File: src/rtl/regfile_pkg.sv
// Shared register-file widths and the writeback request record used by both producers.
package regfile_pkg;

    localparam int DATA_WIDTH    = 32;
    localparam int ADDRESS_WIDTH = 5;

    typedef struct packed {
        logic [ADDRESS_WIDTH-1:0] rd;
        logic [DATA_WIDTH-1:0]    data;
    } wb_req_t;

endpackage

File: src/rtl/sync_fifo.sv
// Small synchronous FIFO for long-latency writeback results.
// Besides the usual push/pop interface it exposes which slots hold live entries
// and their destination registers, so the owner can build a pending mask.
module sync_fifo
    import regfile_pkg::*;
#(
    parameter int DEPTH = 2
) (
    input  logic                     clk,
    input  logic                     rst,
    input  logic                     i_push,
    input  logic                     i_pop,
    input  wb_req_t                  i_data,
    output wb_req_t                  o_head,
    output logic                     o_full,
    output logic                     o_empty,
    output logic [DEPTH-1:0]         o_entryValid,
    output logic [ADDRESS_WIDTH-1:0] o_entryRd [DEPTH]
);

    localparam int PW = (DEPTH > 1) ? $clog2(DEPTH) : 1;
    localparam int CW = $clog2(DEPTH + 1);

    wb_req_t         r_mem [DEPTH];
    logic [PW-1:0]   r_wrPtr;
    logic [PW-1:0]   r_rdPtr;
    logic [CW-1:0]   r_count;
    logic            w_doPush;
    logic            w_doPop;

    assign o_full   = (r_count == CW'(DEPTH));
    assign o_empty  = (r_count == '0);
    assign w_doPush = i_push & ~o_full;
    assign w_doPop  = i_pop & ~o_empty;
    assign o_head   = r_mem[r_rdPtr];

    // Payload storage; contents need no reset because validity is tracked by the count.
    always_ff @(posedge clk) begin
        if (w_doPush) begin
            r_mem[r_wrPtr] <= i_data;
        end
    end

    // Pointers wrap naturally because DEPTH is a power of two; count tracks occupancy.
    always_ff @(posedge clk) begin
        if (rst) begin
            r_wrPtr <= '0;
            r_rdPtr <= '0;
            r_count <= '0;
        end else begin
            if (w_doPush) begin
                r_wrPtr <= r_wrPtr + 1'b1;
            end
            if (w_doPop) begin
                r_rdPtr <= r_rdPtr + 1'b1;
            end
            if (w_doPush && !w_doPop) begin
                r_count <= r_count + 1'b1;
            end else if (w_doPop && !w_doPush) begin
                r_count <= r_count - 1'b1;
            end
        end
    end

    // A slot is live when its distance from the read pointer is below the occupancy.
    always_comb begin
        for (int i = 0; i < DEPTH; i++) begin
            logic [PW-1:0] offset;
            offset          = PW'(i) - r_rdPtr;
            o_entryValid[i] = (CW'(offset) < r_count);
            o_entryRd[i]    = r_mem[i].rd;
        end
    end

endmodule

File: src/rtl/regfile_write_arbiter.sv
// Sole driver of the register-file write port. The in-order pipeline normally
// wins; long-latency results wait in a FIFO and force one write through once the
// head has waited STARVE_LIMIT cycles. The pending mask lets decode stall on
// registers still owed by the long-latency unit.
module regfile_write_arbiter
    import regfile_pkg::*;
#(
    parameter int FIFO_DEPTH   = 2,
    parameter int STARVE_LIMIT = 4
) (
    input  logic                        clk,
    input  logic                        rst,
    input  logic                        p_valid,
    output logic                        p_ready,
    input  logic [ADDRESS_WIDTH-1:0]    p_rd,
    input  logic [DATA_WIDTH-1:0]       p_data,
    input  logic                        l_valid,
    output logic                        l_ready,
    input  logic [ADDRESS_WIDTH-1:0]    l_rd,
    input  logic [DATA_WIDTH-1:0]       l_data,
    output logic                        WE3,
    output logic [ADDRESS_WIDTH-1:0]    A3,
    output logic [DATA_WIDTH-1:0]       WD3,
    output logic [2**ADDRESS_WIDTH-1:0] pending
);

    localparam int SW   = $clog2(STARVE_LIMIT + 1);
    localparam int NREG = 2**ADDRESS_WIDTH;

    logic [SW-1:0]            r_starveCnt;
    wb_req_t                  w_head;
    wb_req_t                  w_lReq;
    logic                     w_full;
    logic                     w_empty;
    logic [FIFO_DEPTH-1:0]    w_entryValid;
    logic [ADDRESS_WIDTH-1:0] w_entryRd [FIFO_DEPTH];
    logic                     w_stallP;
    logic                     w_pWin;
    logic                     w_pop;
    logic                     w_push;
    logic [NREG-1:0]          w_pending;

    assign w_lReq.rd   = l_rd;
    assign w_lReq.data = l_data;

    // The FIFO is only ever "full" on registered state, so a pop never frees a
    // slot for a push in the same cycle.
    assign w_stallP = ~w_empty & (r_starveCnt == SW'(STARVE_LIMIT));
    assign p_ready  = ~rst & ~w_stallP;
    assign l_ready  = ~rst & ~w_full;
    assign w_push   = l_valid & l_ready;
    assign w_pWin   = p_valid & p_ready;
    assign w_pop    = ~rst & ~w_pWin & ~w_empty;

    sync_fifo #(
        .DEPTH (FIFO_DEPTH)
    ) u_fifo (
        .clk          (clk),
        .rst          (rst),
        .i_push       (w_push),
        .i_pop        (w_pop),
        .i_data       (w_lReq),
        .o_head       (w_head),
        .o_full       (w_full),
        .o_empty      (w_empty),
        .o_entryValid (w_entryValid),
        .o_entryRd    (w_entryRd)
    );

    // Write-port mux: pipeline first, else FIFO head; x0 writes still consume their slot.
    always_comb begin
        WE3 = 1'b0;
        A3  = '0;
        WD3 = '0;
        if (w_pWin) begin
            WE3 = (p_rd != '0);
            A3  = p_rd;
            WD3 = p_data;
        end else if (w_pop) begin
            WE3 = (w_head.rd != '0);
            A3  = w_head.rd;
            WD3 = w_head.data;
        end
    end

    // Counts how long the FIFO head has been passed over; saturates at the limit.
    always_ff @(posedge clk) begin
        if (rst) begin
            r_starveCnt <= '0;
        end else if (w_empty || w_pop) begin
            r_starveCnt <= '0;
        end else if (r_starveCnt != SW'(STARVE_LIMIT)) begin
            r_starveCnt <= r_starveCnt + 1'b1;
        end
    end

    // Pending mask is the OR of one-hot destinations of live FIFO entries; x0 never pends.
    always_comb begin
        w_pending = '0;
        for (int i = 0; i < FIFO_DEPTH; i++) begin
            if (w_entryValid[i]) begin
                w_pending[w_entryRd[i]] = 1'b1;
            end
        end
        w_pending[0] = 1'b0;
    end

    assign pending = rst ? '0 : w_pending;

endmodule
File: config.mk
export PLATFORM = asap7
export DESIGN_NAME = regfile_write_arbiter
export DESIGN_NICKNAME = d
export VERILOG_FILES = /design/src/rtl/regfile_pkg.sv /design/src/rtl/sync_fifo.sv /design/src/rtl/regfile_write_arbiter.sv
export SDC_FILE = /design/constraint.sdc
export NUM_CORES = 1
export LEC_CHECK = 0
export ABC_AREA = 1
export BUFFER_PORTS_ARGS = -buffer_cell BUFx2_ASAP7_75t_R
export CAP_MARGIN = 0
export CORE_MARGIN = 1.2
export CORE_UTILIZATION = 55
export CORNER = BC
export CTS_CLUSTER_DIAMETER = 40
export CTS_CLUSTER_SIZE = 8
export DETAILED_ROUTE_END_ITERATION = 16
export PLACE_DENSITY = 0.9
export SETUP_SLACK_MARGIN = 40.0
export SKIP_LAST_GASP = 1
export SYNTH_ARGS = -nofsm -noshare
export SYNTH_HDL_FRONTEND = slang
export SYNTH_HIERARCHICAL = 1
export SYNTH_MINIMUM_KEEP_SIZE = 0
export SYNTH_SLANG_ARGS = --single-unit
export TNS_END_PERCENT = 100
File: constraint.sdc
# times in ps, capacitances in fF
create_clock -name clk -period 220 [get_ports clk]
set_input_delay 11 -clock clk [delete_from_list [all_inputs] [get_ports clk]]
set_output_delay 11 -clock clk [all_outputs]
set_load 1 [all_outputs]
After elaboration in Yosys (flattened, before gate mapping)
Memory sizes are Yosys's and may differ from the RTL's. A register that Yosys moved wholly into a read port is not among the register bits.
Index checks and enable logic that the tools add are counted.
{"block": "classes", "n_addsub": 7, "n_eq_ne": 3, "n_bitwise": 15, "order_cmp": 6, "n_reduce_logical": 12, "mux": 19}
{"operator": "32-bit two-way mux", "n": 5}
{"operator": "32-bit bitwise OR", "n": 1}
{"operator": "5-bit by 6-bit less-than comparator with 1-bit output, second input constant", "n": 2}
{"operator": "1-bit demux with 5-bit select", "n": 2}
{"operator": "5-bit by 1-bit >= comparator with 1-bit output, second input constant", "n": 2}
{"operator": "5-bit two-way mux", "n": 2}
{"operator": "5-bit nonzero test", "n": 2}
{"operator": "1-bit AND", "n": 9}
{"operator": "1-bit two-way mux", "n": 8}
{"operator": "1-bit inverter", "n": 5}
{"operator": "1-bit logical AND", "n": 4}
{"operator": "1-bit by 2-bit less-than comparator with 1-bit output", "n": 2}
{"operator": "2-bit two-way mux", "n": 2}
{"operator": "3-bit by 1-bit adder with 3-bit output, second input constant", "n": 1}
{"operator": "3-bit equality test, second input constant", "n": 1}
{"operator": "3-bit != test, second input constant", "n": 1}
{"operator": "1-bit adder, second input constant", "n": 2}
{"operator": "2-bit by 1-bit adder with 2-bit output, second input constant", "n": 1}
{"operator": "2-bit equality test, second input constant", "n": 1}
{"operator": "1-bit logical NOT", "n": 2}
{"operator": "2-bit logical NOT", "n": 1}
{"operator": "2-bit nonzero test", "n": 1}
{"operator": "2-bit OR reduction", "n": 1}
{"operator": "1-bit subtractor, first input constant", "n": 2}
{"operator": "2 further kinds", "n": 2}
{"block": "word_totals", "regBits": 7, "elab_cells": 67, "ram_bits": 74, "input_bits": 78, "output_inout_bits": 72, "mem_count": 1}
{"name": "u_fifo.r_mem", "words": 2, "width": 37, "read_ports": 3, "rd_ports_with_merged_regs": 1, "write_ports": 1, "line_no": "sync_fifo.sv:24", "source": "wb_req_t r_mem [DEPTH];"}

Longest topological paths before layout
Gate-level depths: netlist of run 1.
{"block": "depth", "ltp_word": 13, "ltp_mapped": 10, "depth_no_buf": 9}

Hierarchy
Netlist of run 1, hierarchy kept.
{"module": "sync_fifo", "seq_area_each_um2": 23.036, "area_per_inst_um2": 51.978, "n_inst": 1, "cells_per_inst": 405}
{"module": "regfile_write_arbiter", "seq_area_each_um2": 0.875, "area_per_inst_um2": 27.906, "n_inst": 1, "cells_per_inst": 288}

Worst setup path before layout of run 1
OpenSTA, ideal clock, no wires.
{"block": "synth_timing", "path_kind": "register to register", "startpoint": "reg u_fifo.r_count[0]", "endpoint": "mem u_fifo/r_mem[0][0] (netlist name)", "required_time_ps": 205.5, "period_less_slack_ps": 203.8, "path_stages_with_launch": 11, "path_buffers": 2, "slack_ps": 16.2, "setup_time_ps": 14.5, "arrival_ps": 189.3, "path_cell_list": "DFFHQNx1 > INVx3 > NOR2x1 > NOR2x1 > AND2x2 > OAI21x1 > NOR2x1 > BUFx3 > BUFx6f > NAND2x1 > OAI21x1"}
{"block": "synth_between", "elab_chain_len": 7}
{"item": "from (decl)", "line_no": "sync_fifo.sv:27", "source": "logic [CW-1:0] r_count;"}
{"item": "from (signal assigned)", "line_no": "sync_fifo.sv:58", "source": "r_count <= r_count + 1'b1;"}
{"item": "from (signal assigned)", "line_no": "sync_fifo.sv:60", "source": "r_count <= r_count - 1'b1;"}
{"item": "2-bit equality test", "line_no": "sync_fifo.sv:31", "source": "assign o_full = (r_count == CW'(DEPTH));"}
{"item": "named net w_full", "line_no": "regfile_write_arbiter.sv:33", "source": "logic w_full;"}
{"item": "1-bit inverter", "line_no": "regfile_write_arbiter.sv:50", "source": "assign l_ready = ~rst & ~w_full;"}
{"item": "1-bit AND", "line_no": "regfile_write_arbiter.sv:50"}
{"item": "named net l_ready", "line_no": "regfile_write_arbiter.sv:18", "source": "output logic l_ready,"}
{"item": "1-bit AND", "line_no": "regfile_write_arbiter.sv:51", "source": "assign w_push = l_valid & l_ready;"}
{"item": "named net w_push", "line_no": "regfile_write_arbiter.sv:40", "source": "logic w_push;"}
{"item": "1-bit AND", "line_no": "sync_fifo.sv:33", "source": "assign w_doPush = i_push & ~o_full;"}
{"item": "1-bit two-way mux", "line_no": "sync_fifo.sv:39", "source": "if (w_doPush) begin"}
{"item": "1-bit two-way mux (implied by the code)", "line_no": "sync_fifo.sv:40", "source": "r_mem[r_wrPtr] <= i_data;"}
{"item": "to (decl)", "line_no": "sync_fifo.sv:24"}
The timed path passes the listed nets, and every way through them passes these cells.

Worst setup path in the final report of run 1
{"block": "layout_timing", "startpoint": "reg u_fifo.r_count[1]", "endpoint": "out pending[31]"}
{"block": "layout_between", "elab_chain_len": 5, "word_cells_on_any_way": 6, "classes_between": "2 x order compare; 3 x mux; 1 x bitwise"}
{"item": "1-bit by 2-bit less-than comparator with 1-bit output *", "line_no": "sync_fifo.sv:70", "source": "o_entryValid[i] = (CW'(offset) < r_count);"}
{"item": "named net w_entryValid[0]", "line_no": "regfile_write_arbiter.sv:35", "source": "logic [FIFO_DEPTH-1:0] w_entryValid;"}
{"item": "32-bit two-way mux *", "line_no": "regfile_write_arbiter.sv:101", "source": "if (w_entryValid[i]) begin"}
{"item": "32-bit bitwise OR (no line)"}
{"item": "32-bit two-way mux *", "line_no": "regfile_write_arbiter.sv:101"}
{"item": "32-bit two-way mux *", "line_no": "regfile_write_arbiter.sv:108", "source": "assign pending = rst ? '0 : w_pending;"}
{"item": "to (decl)", "line_no": "regfile_write_arbiter.sv:24", "source": "output logic [2**ADDRESS_WIDTH-1:0] pending"}
Mark *: on every way through the listed nets, which the timed path passes. The rest lies on a longest branch.

==> insert_results.sql, run 1 <==
INSERT INTO impl_metrics (metric_group, metric, value, unit) VALUES
('flow_run', 'drv_cap', '0', ''),
('sta', 'setup_ws', '-25.2', 'ps'),
('yosys', 'synth_commonest_cells', 'OAI21x1_ASAP7_75t_R, INVx1_ASAP7_75t_R, DFFHQNx1_ASAP7_75t_R', ''),
('drt', 'route.detailed.drc', '0', ''),
('place', 'preCtsSetupSlack', '11.6', 'ps'),
('grt', 'vias_in_the_first_global_route', '6948', ''),
('yosys', 'netlist_area', '79.9', 'µm²'),
('yosys', 'yosys-top-cells-area', 'DFFHQNx1_ASAP7_75t_R, OAI21x1_ASAP7_75t_R, NAND2x1_ASAP7_75t_R', ''),
('sta', 'finalSetupViolCount', '143', ''),
('floorplanning', 'design.core.area', '142', 'µm²'),
('sta', 'final-hold-violation-count', '0', ''),
('pwr', 'power.leakage', '87.6', 'nW'),
('outcome', 'violations', 'setup timing', ''),
('worst_setup_path', 'setup.reg_to_reg.worst_slack', '-13', 'ps'),
('worst_setup_path', 'timing.critical_path.fanout_max', '8', ''),
('finish', 'final.fill_count', '431', ''),
('outcome', 'run_status', 'complete, but fails checks', ''),
('yosys', 'synth_nets', '771', ''),
('grt', 'globalRouteTotalUtil', '13.7', '%'),
('yosys', 'synth_flop_cell', 'DFFHQNx1_ASAP7_75t_R', ''),
('finish', 'drive_above_1_share', '54.4', '%'),
('worst_hold_path', 'hold_path_end', 'u_fifo/r_mem[1][0]', ''),
('drt', 'wirelength', '2.67', 'mm'),
('sta', 'timing.fmax', '4080', 'MHz'),
('clocking', 'cts_buffers', '9', ''),
('yosys', 'postSynthAreaPerCell', '0.115', 'µm²'),
('floorplanning', 'start_util', '56.1', '%'),
('worst_setup_path', 'timing.critical_path.to_type', 'primary output', ''),
('drt', 'initialDrtViolationCount', '122', ''),
('worst_setup_path', 'start_kind', 'register', ''),
('floorplanning', 'placementRows', '44', ''),
('sta', 'timing.clock.skew', '3.53', 'ps'),
('floorplanning', 'dieWidth', '14.5', 'µm'),
('yosys', 'synth-seq-cells', '82', ''),
('drt', 'detailroute.via_count', '7629', ''),
('finish', 'final_core_utilization', '84.8', '%'),
('finish', 'num_antenna_cells', '0', ''),
('sta', 'finalMaxSlewViolations', '0', ''),
('floorplanning', 'io_pins', '150', ''),
('drt', 'dr.pass1.iters', '6', ''),
('yosys', 'synthCells', '693', ''),
('pwr', 'power.internal', '1.41', 'mW'),
('finish', 'postLayoutCellArea', '121', 'µm²'),
('finish', 'nets', '1058', ''),
('grt', 'grt_first_pass_wirelength', '3.64', 'mm'),
('sta', 'tightestPinTransition', '180', 'ps'),
('clocking', 'clk_pin_slew', '22', 'ps'),
('floorplanning', 'chipHeight', '14.5', 'µm'),
('pwr', 'p_clk_share', '24.0', '%'),
('place', 'cell_area_after_placement', '91.2', 'µm²'),
('worst_setup_path', 'rr_worst_depth', '12', ''),
('yosys', 'synthMostInstantiatedCell', 'OAI21x1_ASAP7_75t_R', ''),
('yosys', 'synth-warning-count', '33', ''),
('clocking', 'clock_latency', '50', 'ps'),
('sta', 'post-route-period-util', '111', '%'),
('sta', 'period_minus_slack', '245', 'ps'),
('worst_hold_path', 'hold_depth', '5', ''),
('drt', 'avgViaCountPerCell', '7.11', ''),
('clocking', 'number_of_clock_sinks', '82', ''),
('pwr', 'p_comb_share', '33.7', '%'),
('yosys', 'ys_async_sr_fraction', '0', '%'),
('clocking', 'cts.root.buffer_cell', 'BUFx4_ASAP7_75t_R', ''),
('worst_setup_path', 'rr_endpoint', 'u_fifo/r_mem[1][6]', ''),
('sta', 'timing.slew.headroom', '43.8', '%'),
('worst_setup_path', 'crit_path_category', 'reg2out', ''),
('yosys', 'synth.yosys.seq_area_share', '29.9', '%'),
('worst_setup_path', 'worst_ep_arrival_time', '234', 'ps'),
('floorplanning', 'fp.dieArea', '209', 'µm²'),
('clocking', 'tritoncts', 'built', ''),
('yosys', 'synth_cell_type_count', '20', ''),
('sta', 'rsz0062_at_grt', 'yes', '');
==> power groups by stage <==
stage	Combinational [mW]	Sequential, mW	Clock, mW
floorplan	0.431	0.920	0
global placement	0.502	0.930	0
detailed placement	0.510	0.933	0
CTS	0.659	0.910	0.508
global route	0.756	0.926	0.535
finish	0.734	0.922	0.522
==> metal layers <==
metal / vias to the layer above / wire, µm / track usage, %
M6: 0 / 0 / 0
M3: 674 / 1400 / 29.4
M1: 2751 / - / -
M2: 4086 / 870 / 28.1
M4: 118 / 278 / 3.65
M5: 0 / 126 / 4.98
M7: - / 0 / 0
==> cell type report <==
class / count / area (µm²) / area share (%)
Multi-Input combinational cell: 458 / 55.7 / 46.1
Timing Repair Buffer: 327 / 31.4 / 26.0
Sequential cell: 82 / 24.0 / 19.8
Inverter: 101 / 4.59 / 3.80
Tap cell: 88 / 2.57 / 2.13
Clock buffer: 14 / 2.33 / 1.93
Clock inverter: 2 / 0.219 / 0.181
Tie cell: 1 / 0.0437 / 0.0362
==> worst max path at each step <==
stage,from,end,slack (ps),cells after the start
2_1_floorplan,u_fifo/r_count[0],u_fifo/r_mem[1][24],22,10
3_3_place_gp,u_fifo/r_count[1],WD3[0],13,7
3_5_place_dp,u_fifo/r_count[0],u_fifo/r_mem[1][12],12,9
4_1_cts,u_fifo/r_count[0],pending[19],-14,8
5_1_grt,u_fifo/r_count[1],pending[31],-29,7
6_report,u_fifo/r_count[1],pending[31],-25,7
==> timing repair <==
item | in CTS | in global routing
pin swaps | 27 | 51
gates cloned | 20 | 3
resized for setup | 161 | 105
setup endpoints to repair | 149 | 150
endpoints found under the hold margin | 81 | 5
setup buffers | 33 | 5
hold buffers | 100 | 4
==> cell usage in the layout, fill, tap and decap left out, drive strengths merged <==
cell / instances
AO22: 1
AND3: 27
DFFHQN: 82
OA21: 33
AOI21: 3
XOR2: 1
TIELO: 1
AND4: 1
NAND3: 40
AO21: 39
NAND2: 77
OAI21: 119
NOR2: 51
AND2: 65
BUF: 341
OR4: 1
INV: 103
==> flip-flops by register name, summed over array words and instances (netlist names), named ones only <==
signal and cells:
u_fifo/r_mem 74, r_starveCnt 3, u_fifo/r_count 2, u_fifo/r_rdPtr 1, u_fifo/r_wrPtr 1
==> worst max-delay path: stages (launching register included) <==
cell and delay, ps:
DFFHQNx2_ASAP7_75t_R 47, BUFx3_ASAP7_75t_R 20, INVx2_ASAP7_75t_R 11, AO21x2_ASAP7_75t_R 26
AND3x4_ASAP7_75t_R 27, AO22x2_ASAP7_75t_R 22, AND2x2_ASAP7_75t_R 14, BUFx3_ASAP7_75t_R 12
==> per-stage QoR <==
step	TNS [ps]	std cells	hold slack, ps	power [mW]
after floorplan	0	693	10.5	1.35
final	-1739	1073	1.93	2.18
after global placement	0	892	26.9	1.43
after CTS	-716	1061	0.171	2.08
after detailed placement	0	892	27.1	1.44
after global routing	-2255	1073	0.0135	2.22
==> kinds of logic after synthesis <==
| kind of cell | share of synthesized area [%] |
|---|---|
| AO/OA/AOI/OAI | 26.5 |
| XOR/XNOR | 0.201 |
| buffers and inverters | 11.0 |
| flip-flops | 29.9 |
| other | 0.0548 |
| AND/OR/NAND/NOR | 32.4 |
No activity file was read; power rests on OpenSTA's default activity.
==> inputs of run 2 (changes only) <==
--- a/config.mk
+++ b/config.mk
@@ -14,8 +14,10 @@
 export CTS_CLUSTER_DIAMETER = 40
 export CTS_CLUSTER_SIZE = 8
 export DETAILED_ROUTE_END_ITERATION = 16
+export GPL_TIMING_DRIVEN = 0
 export PLACE_DENSITY = 0.9
 export SETUP_SLACK_MARGIN = 40.0
+export SKIP_CTS_REPAIR_TIMING = 1
 export SKIP_LAST_GASP = 1
 export SYNTH_ARGS = -nofsm -noshare
 export SYNTH_HDL_FRONTEND = slang
==> constraint.sdc (replaced) <==
# times in ps, capacitances in fF
create_clock -name clk -period 220 [get_ports clk]
set_input_delay 33 -clock clk [delete_from_list [all_inputs] [get_ports clk]]
set_output_delay 33 -clock clk [all_outputs]
set_load 1 [all_outputs]
==> insert_results.sql, run 2 (synthesis gave the netlist of run 1 again) <==
INSERT INTO impl_metrics (metric_group, metric, value, unit) VALUES
('clocking', 'clock_latency', '49', 'ps'),
('clocking', 'number_of_clock_sinks', '82', ''),
('sta', 'timing.slew.headroom', '73.2', '%'),
('worst_hold_path', 'hold_path_startpoint', 'l_rd[0]', ''),
('finish', 'layout_commonest_cell', 'BUFx2_ASAP7_75t_R', ''),
('finish', 'nets', '1032', ''),
('sta', 'finalSetupViolCount', '124', ''),
('floorplanning', 'design.core.area', '142', 'µm²'),
('worst_hold_path', 'hold_depth', '3', ''),
('floorplanning', 'start_util', '56.1', '%'),
('floorplanning', 'placementRows', '44', ''),
('worst_setup_path', 'crit_path_category', 'reg2out', ''),
('sta', 'finalMaxSlewViolations', '0', ''),
('grt', 'vias_in_the_first_global_route', '5801', ''),
('pwr', 'vdd_ir_drop_max', '7.87', 'mV'),
('finish', 'top_register', 'u_fifo/r_mem', ''),
('floorplanning', 'fp.dieArea', '209', 'µm²'),
('grt', 'gr-total-overflow', '0', ''),
('clocking', 'tritoncts', 'built', ''),
('sta', 'final-hold-violation-count', '0', ''),
('sta', 'period_minus_slack', '263', 'ps'),
('finish', 'layout_top_registers', 'u_fifo/r_mem (74), r_starveCnt (3), u_fifo/r_count (2)', ''),
('drt', 'detailroute.via_count', '7315', ''),
('finish', 'final_cell_mix', 'BUFx2_ASAP7_75t_R, OAI21x1_ASAP7_75t_R, INVx1_ASAP7_75t_R', ''),
('sta', 'rsz0062_at_grt', 'yes', ''),
('drt', 'initialDrtViolationCount', '119', ''),
('drt', 'route.m4.wl', '277', 'µm'),
('floorplanning', 'dieWidth', '14.5', 'µm'),
('floorplanning', 'chipHeight', '14.5', 'µm'),
('drt', 'avgViaCountPerCell', '6.99', ''),
('drt', 'wirelength', '2.54', 'mm'),
('sta', 'setup_ws', '-42.7', 'ps'),
('worst_setup_path', 'timing.critical_path.to_type', 'primary output', ''),
('worst_setup_path', 'rr_endpoint', 'u_fifo/r_mem[0][25]', ''),
('flow_run', 'drv_cap', '0', ''),
('drt', 'route.m3.wl', '1.33', 'mm'),
('drt', 'detail_route.wirelength.m2', '813', 'µm'),
('place', 'hpwlAfterDp', '1.44', 'mm'),
('outcome', 'violations', 'setup timing', ''),
('worst_setup_path', 'crit_required', '187', 'ps'),
('worst_hold_path', 'min_path_type', 'in2reg', ''),
('worst_setup_path', 'start_kind', 'register', ''),
('worst_setup_path', 'setup.reg_to_reg.worst_slack', '-14', 'ps'),
('grt', 'maximum_number_of_pins_on_one_net_before_global_route_repair', '14', ''),
('finish', 'num_antenna_cells', '0', ''),
('clocking', 'cts.root.buffer_cell', 'BUFx4_ASAP7_75t_R', ''),
('drt', 'routed_antenna_nets', '0', ''),
('grt', 'grt_first_pass_wirelength', '2.79', 'mm'),
('outcome', 'run_status', 'complete, but fails checks', ''),
('worst_setup_path', 'rr_worst_depth', '12', ''),
('sta', 'tightestPinTransition', '85.7', 'ps'),
('drt', 'routed_wire_length_per_instance', '2.43', 'µm'),
('worst_setup_path', 'timing.critical_path.fanout_max', '10', ''),
('worst_setup_path', 'critPathSlowestCell', 'DFFHQNx1_ASAP7_75t_R', ''),
('worst_setup_path', 'cp_slowest_stage_delay', '48', 'ps'),
('finish', 'drive_above_1_share', '53.5', '%'),
('finish', 'final_core_utilization', '81.7', '%'),
('drt', 'route.detailed.drc', '0', ''),
('grt', 'globalRouteTotalUtil', '10.4', '%'),
('clocking', 'clk_pin_slew', '20', 'ps'),
('worst_setup_path', 'worst_ep_arrival_time', '230', 'ps'),
('finish', 'largest_register_ffs', '74', ''),
('worst_hold_path', 'hold_path_end', 'u_fifo/r_mem[1][32]', ''),
('finish', 'synthToLayoutAreaGrowth', '45.7', '%'),
('place', 'gp_routability_congestion', '0.571', ''),
('pwr', 'power.leakage', '85.2', 'nW'),
('pwr', 'powerDensity', '18200', 'nW/µm²'),
('sta', 'timing.clock.skew', '2.96', 'ps'),
('clocking', 'cts_max_level', '3', ''),
('sta', 'tns', '-2575', 'ps'),
('worst_setup_path', 'crit_path_cell_trace', 'BUFx6f -> BUFx4f -> NOR2x1 -> AO21x1 -> INVx1 -> AND3x1 -> OAI21x1 -> BUFx3', ''),
('clocking', 'cts_buffers', '9', ''),
('clocking', 'cts.path.max_buffers', '2', ''),
('sta', 'post-route-period-util', '119', '%'),
('worst_setup_path', 'worstReg2RegStart', 'u_fifo/r_count[0]', ''),
('floorplanning', 'io_pins', '150', ''),
('sta', 'timing.fmax', '3810', 'MHz'),
('drt', 'dr.pass1.iters', '4', ''),
('place', 'port-buffer-count', '147', '');
-- run 2: changes by cell type in the layout (fill, tap and decap cells not counted), sizes merged --
cell,delta
INV,-1
BUF,-25
-- run 2: final cells by class --
type / instances / area, µm²
multi-input combinational: 458 / 54.2
clock buffer: 15 / 2.29
sequential: 82 / 24.0
fill: 494 / 26.0
timing repair buffer: 250 / 21.6
tie: 1 / 0.0437
inverter: 101 / 4.59
buffer: 51 / 7.03
tap: 88 / 2.57
clock inverter: 1 / 0.0729
-- run 2: critical path, delay by kind of cell, from the launching register on --
kind / cells / cell delay (ps)
buffers and inverters: 4 / 67
DFF: 1 / 48
and+or+nand+nor: 2 / 32
AOI/OAI and AO/OA: 2 / 25
-- run 2: power breakdown --
group / internal, mW / switching, mW / total (mW)
sequential: 0.786 / 0.132 / 0.918
combinational: 0.327 / 0.383 / 0.710
clock: 0.274 / 0.213 / 0.487
-- run 2: routing by layer --
| metal | global-route usage, % | part of all wire (%) | up-vias |
|---|---|---|---|
| M1 | - | - | 2708 |
| M2 | 22.0 | 32 | 3871 |
| M3 | 20.5 | 52 | 617 |
| M4 | 3.93 | 11 | 119 |
| M5 | 4.30 | 4.6 | 0 |
| M6 | 0 | 0 | 0 |
| M7 | 0 | 0 | - |
-- run 2: how the worst max path moves through the flow --
| stage | startpoint | endpoint | slack [ps] |
|---|---|---|---|
| after floorplan | register | WE3 | 22 |
| after global placement | register | WE3 | -9 |
| after detailed placement | register | WE3 | -10 |
| after CTS | register | WE3 | -64 |
| after global routing | register | WE3 | -48 |
| final | register | WE3 | -43 |
-- run 2: through the flow --
| stage | area [µm²] | power [mW] | setup WS, ps | hold slack (ps) | cells |
|---|---|---|---|---|---|
| global placement | 94.5 | 1.47 | -9.01 | 34.6 | 928 |
| finish | 116 | 2.11 | -42.7 | 1.26 | 1047 |
| detailed placement | 94.5 | 1.48 | -10.1 | 34.9 | 928 |
| global route | 116 | 2.15 | -48.2 | -0.894 | 1047 |
| CTS | 96.8 | 1.93 | -63.5 | -3.03 | 944 |
| floorplan | 81.2 | 1.35 | 22.0 | 32.5 | 693 |
==> inputs of run 3 (changes only) <==
--- a/config.mk
+++ b/config.mk
@@ -9,19 +9,17 @@
 export BUFFER_PORTS_ARGS = -buffer_cell BUFx2_ASAP7_75t_R
 export CAP_MARGIN = 0
 export CORE_MARGIN = 1.2
-export CORE_UTILIZATION = 55
+export CORE_UTILIZATION = 43
 export CORNER = BC
 export CTS_CLUSTER_DIAMETER = 40
 export CTS_CLUSTER_SIZE = 8
 export DETAILED_ROUTE_END_ITERATION = 16
 export GPL_TIMING_DRIVEN = 0
-export PLACE_DENSITY = 0.9
+export PLACE_DENSITY = 0.77
 export SETUP_SLACK_MARGIN = 40.0
 export SKIP_CTS_REPAIR_TIMING = 1
 export SKIP_LAST_GASP = 1
 export SYNTH_ARGS = -nofsm -noshare
 export SYNTH_HDL_FRONTEND = slang
-export SYNTH_HIERARCHICAL = 1
-export SYNTH_MINIMUM_KEEP_SIZE = 0
 export SYNTH_SLANG_ARGS = --single-unit
-export TNS_END_PERCENT = 100
+export TNS_END_PERCENT = 10
==> insert_results.sql, run 3 <==
INSERT INTO impl_metrics (metric_group, metric, value, unit) VALUES
('clocking', 'cts_buffers', '9', ''),
('drt', 'avgViaCountPerCell', '6.73', ''),
('worst_setup_path', 'start_kind', 'register', ''),
('floorplanning', 'start_util', '43.9', '%'),
('pwr', 'power.leakage', '58.0', 'nW'),
('clocking', 'tritoncts', 'built', ''),
('finish', 'nets', '835', ''),
('sta', 'finalSetupViolCount', '69', ''),
('place', 'gp_routability_congestion', '0.548', ''),
('grt', 'm4_resource_use_gr', '3.12', '%'),
('drt', 'dr.pass1.iters', '4', ''),
('finish', 'top_register', 'u_fifo.r_mem', ''),
('yosys', 'synth_top_cell_area_share', '35.0', '%'),
('drt', 'route.detailed.drc', '0', ''),
('clocking', 'number_of_clock_sinks', '82', ''),
('grt', 'vias_in_the_first_global_route', '5435', ''),
('finish', 'synthToLayoutAreaGrowth', '29.0', '%'),
('grt', 'gr-total-overflow', '0', ''),
('sta', 'tightestPinTransition', '63.2', 'ps'),
('finish', 'layout_top_registers', 'u_fifo.r_mem (74), r_starveCnt (3), u_fifo.r_count (2)', ''),
('yosys', 'synth-warning-count', '1', ''),
('worst_setup_path', 'crit_path_category', 'reg2out', ''),
('yosys', 'yosys.area.top_type', 'DFFHQNx1_ASAP7_75t_R', ''),
('yosys', 'synth.yosys.seq_area_share', '35.0', '%'),
('grt', 'grt_first_pass_wirelength', '2.63', 'mm'),
('drt', 'routed_wire_length_per_instance', '2.00', 'µm'),
('grt', 'maximum_number_of_pins_on_one_net_before_global_route_repair', '14', ''),
('place', 'port-buffer-count', '148', ''),
('floorplanning', 'dieWidth', '15.0', 'µm'),
('grt', 'grt_busiest_layer', 'M2', ''),
('sta', 'timing.clock.skew', '2.37', 'ps'),
('grt', 'globalRoutem3Util', '17.9', '%'),
('worst_setup_path', 'worst_ep_arrival_time', '223', 'ps'),
('floorplanning', 'design.core.area', '156', 'µm²'),
('sta', 'tns', '-2255', 'ps'),
('drt', 'wirelength', '1.71', 'mm'),
('place', 'cell_area_after_placement', '81.8', 'µm²'),
('finish', 'postLayoutCellArea', '88.1', 'µm²'),
('pwr', 'vdd_ir_drop_max', '5.90', 'mV'),
('pwr', 'powerDensity', '25100', 'nW/µm²'),
('clocking', 'clk_pin_slew', '20', 'ps'),
('sta', 'final-hold-violation-count', '0', ''),
('place', 'hpwlAfterDp', '1.34', 'mm'),
('sta', 'fin_hold_ws', '7.94', 'ps'),
('floorplanning', 'fp.dieArea', '225', 'µm²'),
('sta', 'post-route-period-util', '116', '%'),
('yosys', 'synth_flop_cell', 'DFFHQNx1_ASAP7_75t_R', ''),
('finish', 'layout_commonest_cell', 'BUFx2_ASAP7_75t_R', ''),
('yosys', 'synth-seq-cells', '82', ''),
('worst_setup_path', 'crit_required', '187', 'ps'),
('finish', 'final.fill_count', '797', ''),
('sta', 'rsz0062_at_grt', 'yes', ''),
('clocking', 'cts.path.max_buffers', '2', ''),
('sta', 'setup_ws', '-36.1', 'ps'),
('finish', 'drive_above_1_share', '49.0', '%'),
('drt', 'initialDrtViolationCount', '129', ''),
('floorplanning', 'io_pins', '150', ''),
('yosys', 'ys_async_sr_fraction', '0', '%'),
('yosys', 'postSynthAreaPerCell', '0.123', 'µm²'),
('yosys', 'synth_cell_type_count', '28', ''),
('outcome', 'violations', 'setup timing', ''),
('worst_setup_path', 'setup.reg_to_reg.worst_slack', '9', 'ps'),
('clocking', 'cts.root.buffer_cell', 'BUFx4_ASAP7_75t_R', ''),
('yosys', 'synthCells', '554', ''),
('sta', 'finalMaxSlewViolations', '0', ''),
('drt', 'routed_antenna_nets', '0', ''),
('yosys', 'yosys-top-cells-area', 'DFFHQNx1_ASAP7_75t_R, NAND2x1_ASAP7_75t_R, OA21x2_ASAP7_75t_R', ''),
('pwr', 'post-layout-total-power', '2.21', 'mW'),
('worst_setup_path', 'timing.critical_path.to_type', 'primary output', ''),
('sta', 'period_minus_slack', '256', 'ps'),
('outcome', 'run_status', 'complete, but fails checks', ''),
('place', 'preCtsSetupSlack', '-5.11', 'ps'),
('sta', 'timing.slew.headroom', '80.2', '%'),
('floorplanning', 'placementRows', '46', ''),
('clocking', 'cts_max_level', '3', ''),
('finish', 'final_cell_mix', 'BUFx2_ASAP7_75t_R, NAND2x1_ASAP7_75t_R, DFFHQNx1_ASAP7_75t_R', ''),
('finish', 'num_antenna_cells', '0', ''),
('clocking', 'clock_latency', '48', 'ps'),
('yosys', 'synth_nets', '632', ''),
('sta', 'timing.fmax', '3910', 'MHz'),
('floorplanning', 'chipHeight', '15.0', 'µm'),
('yosys', 'synthMostInstantiatedCell', 'NAND2x1_ASAP7_75t_R', ''),
('grt', 'globalRouteTotalUtil', '8.91', '%'),
('yosys', 'synth_commonest_cells', 'NAND2x1_ASAP7_75t_R, DFFHQNx1_ASAP7_75t_R, OA21x2_ASAP7_75t_R', ''),
('worst_hold_path', 'min_path_type', 'in2reg', ''),
('finish', 'largest_register_ffs', '74', ''),
('drt', 'detailroute.via_count', '5745', ''),
('flow_run', 'drv_cap', '0', ''),
('worst_setup_path', 'timing.critical_path.fanout_max', '8', ''),
('yosys', 'netlist_area', '68.3', 'µm²'),
('grt', 'grt.m2_usage', '19.4', '%');
## run 3: cell types whose count changed after synthesis, moves of 10 or more
| cell | previous run | this run |
|---|---|---|
| OA21x2_ASAP7_75t_R | 33 | 63 |
| NAND2x1_ASAP7_75t_R | 77 | 117 |
| AO32x1_ASAP7_75t_R | 0 | 33 |
| NOR2x1_ASAP7_75t_R | 51 | 39 |
| BUFx2_ASAP7_75t_R | 34 | 24 |
| INVx1_ASAP7_75t_R | 100 | 30 |
| AO21x1_ASAP7_75t_R | 39 | 15 |
| OAI21x1_ASAP7_75t_R | 119 | 6 |
| AOI21x1_ASAP7_75t_R | 3 | 22 |
| NAND3x1_ASAP7_75t_R | 40 | 1 |
| AO22x1_ASAP7_75t_R | 1 | 15 |
| AND2x2_ASAP7_75t_R | 65 | 51 |
## run 3: routing by layer
metal  wire length [µm]  share of wire [%]
M3                  799                 47
M7                    0                  0
M4                  193                 11
M5                   75                4.4
M6                    0                  0
M2                  637                 37
## run 3: kinds of logic (layout without fill, tap and decap cells)
kind of cell / after synthesis / count (layout) / share of synthesized area [%]
and+or+nand+nor: 240 / 240 / 31.1
buffers and inverters: 67 / 275 / 6.92
AOI/OAI and AO/OA: 160 / 160 / 26.0
other: 1 / 1 / 0.0640
DFF: 82 / 82 / 35.0
xor gates and xnor gates: 4 / 4 / 0.939
## run 3: through the flow
step           util, %  std cells
6_report          56.6        854
5_1_grt           56.6        854
4_1_cts           54.1        810
3_5_place_dp      52.6        794
3_3_place_gp      52.6        794
2_1_floorplan        -        554
## run 3: path summary, 6_finish.rpt
| kind | cells past startpoint | startpoint | to |
|---|---|---|---|
| setup / recovery | 7 | u_fifo.r_count[0] | pending[13] |
| hold / removal | 4 | l_data[14] | u_fifo.r_mem[1][14] |
| hold reg to reg | 1 | u_fifo.r_mem[1][10] | u_fifo.r_mem[1][10] |
| setup reg to reg | 10 | u_fifo.r_count[0] | u_fifo.r_mem[1][28] |
## run 3: area by class of cell
type	instances	area, µm²	share of cell area [%]
well taps	92	2.68	3.05
repair buffers	192	14.2	16.1
plain buffers	35	3.60	4.09
clock buffers	15	2.29	2.60
inverters	32	1.50	1.70
flip-flops and latches	82	23.9	27.2
tie cells	1	0.0437	0.0497
multi-input cells	404	39.8	45.1
clock inverters	1	0.0729	0.0828
## run 3: power by group
| part | internal (mW) | switching [mW] |
|---|---|---|
| logic | 0.378 | 0.338 |
| clock network | 0.273 | 0.201 |
| registers | 0.858 | 0.162 |
## run 3: worst max-delay path: stages, from the launching register on
cell                  delay [ps]
DFFHQNx2_ASAP7_75t_R          46
BUFx3_ASAP7_75t_R             18
INVx2_ASAP7_75t_R              8
AO21x1_ASAP7_75t_R            21
AND3x1_ASAP7_75t_R            33
AO22x1_ASAP7_75t_R            20
AND2x2_ASAP7_75t_R            14
BUFx2_ASAP7_75t_R             13
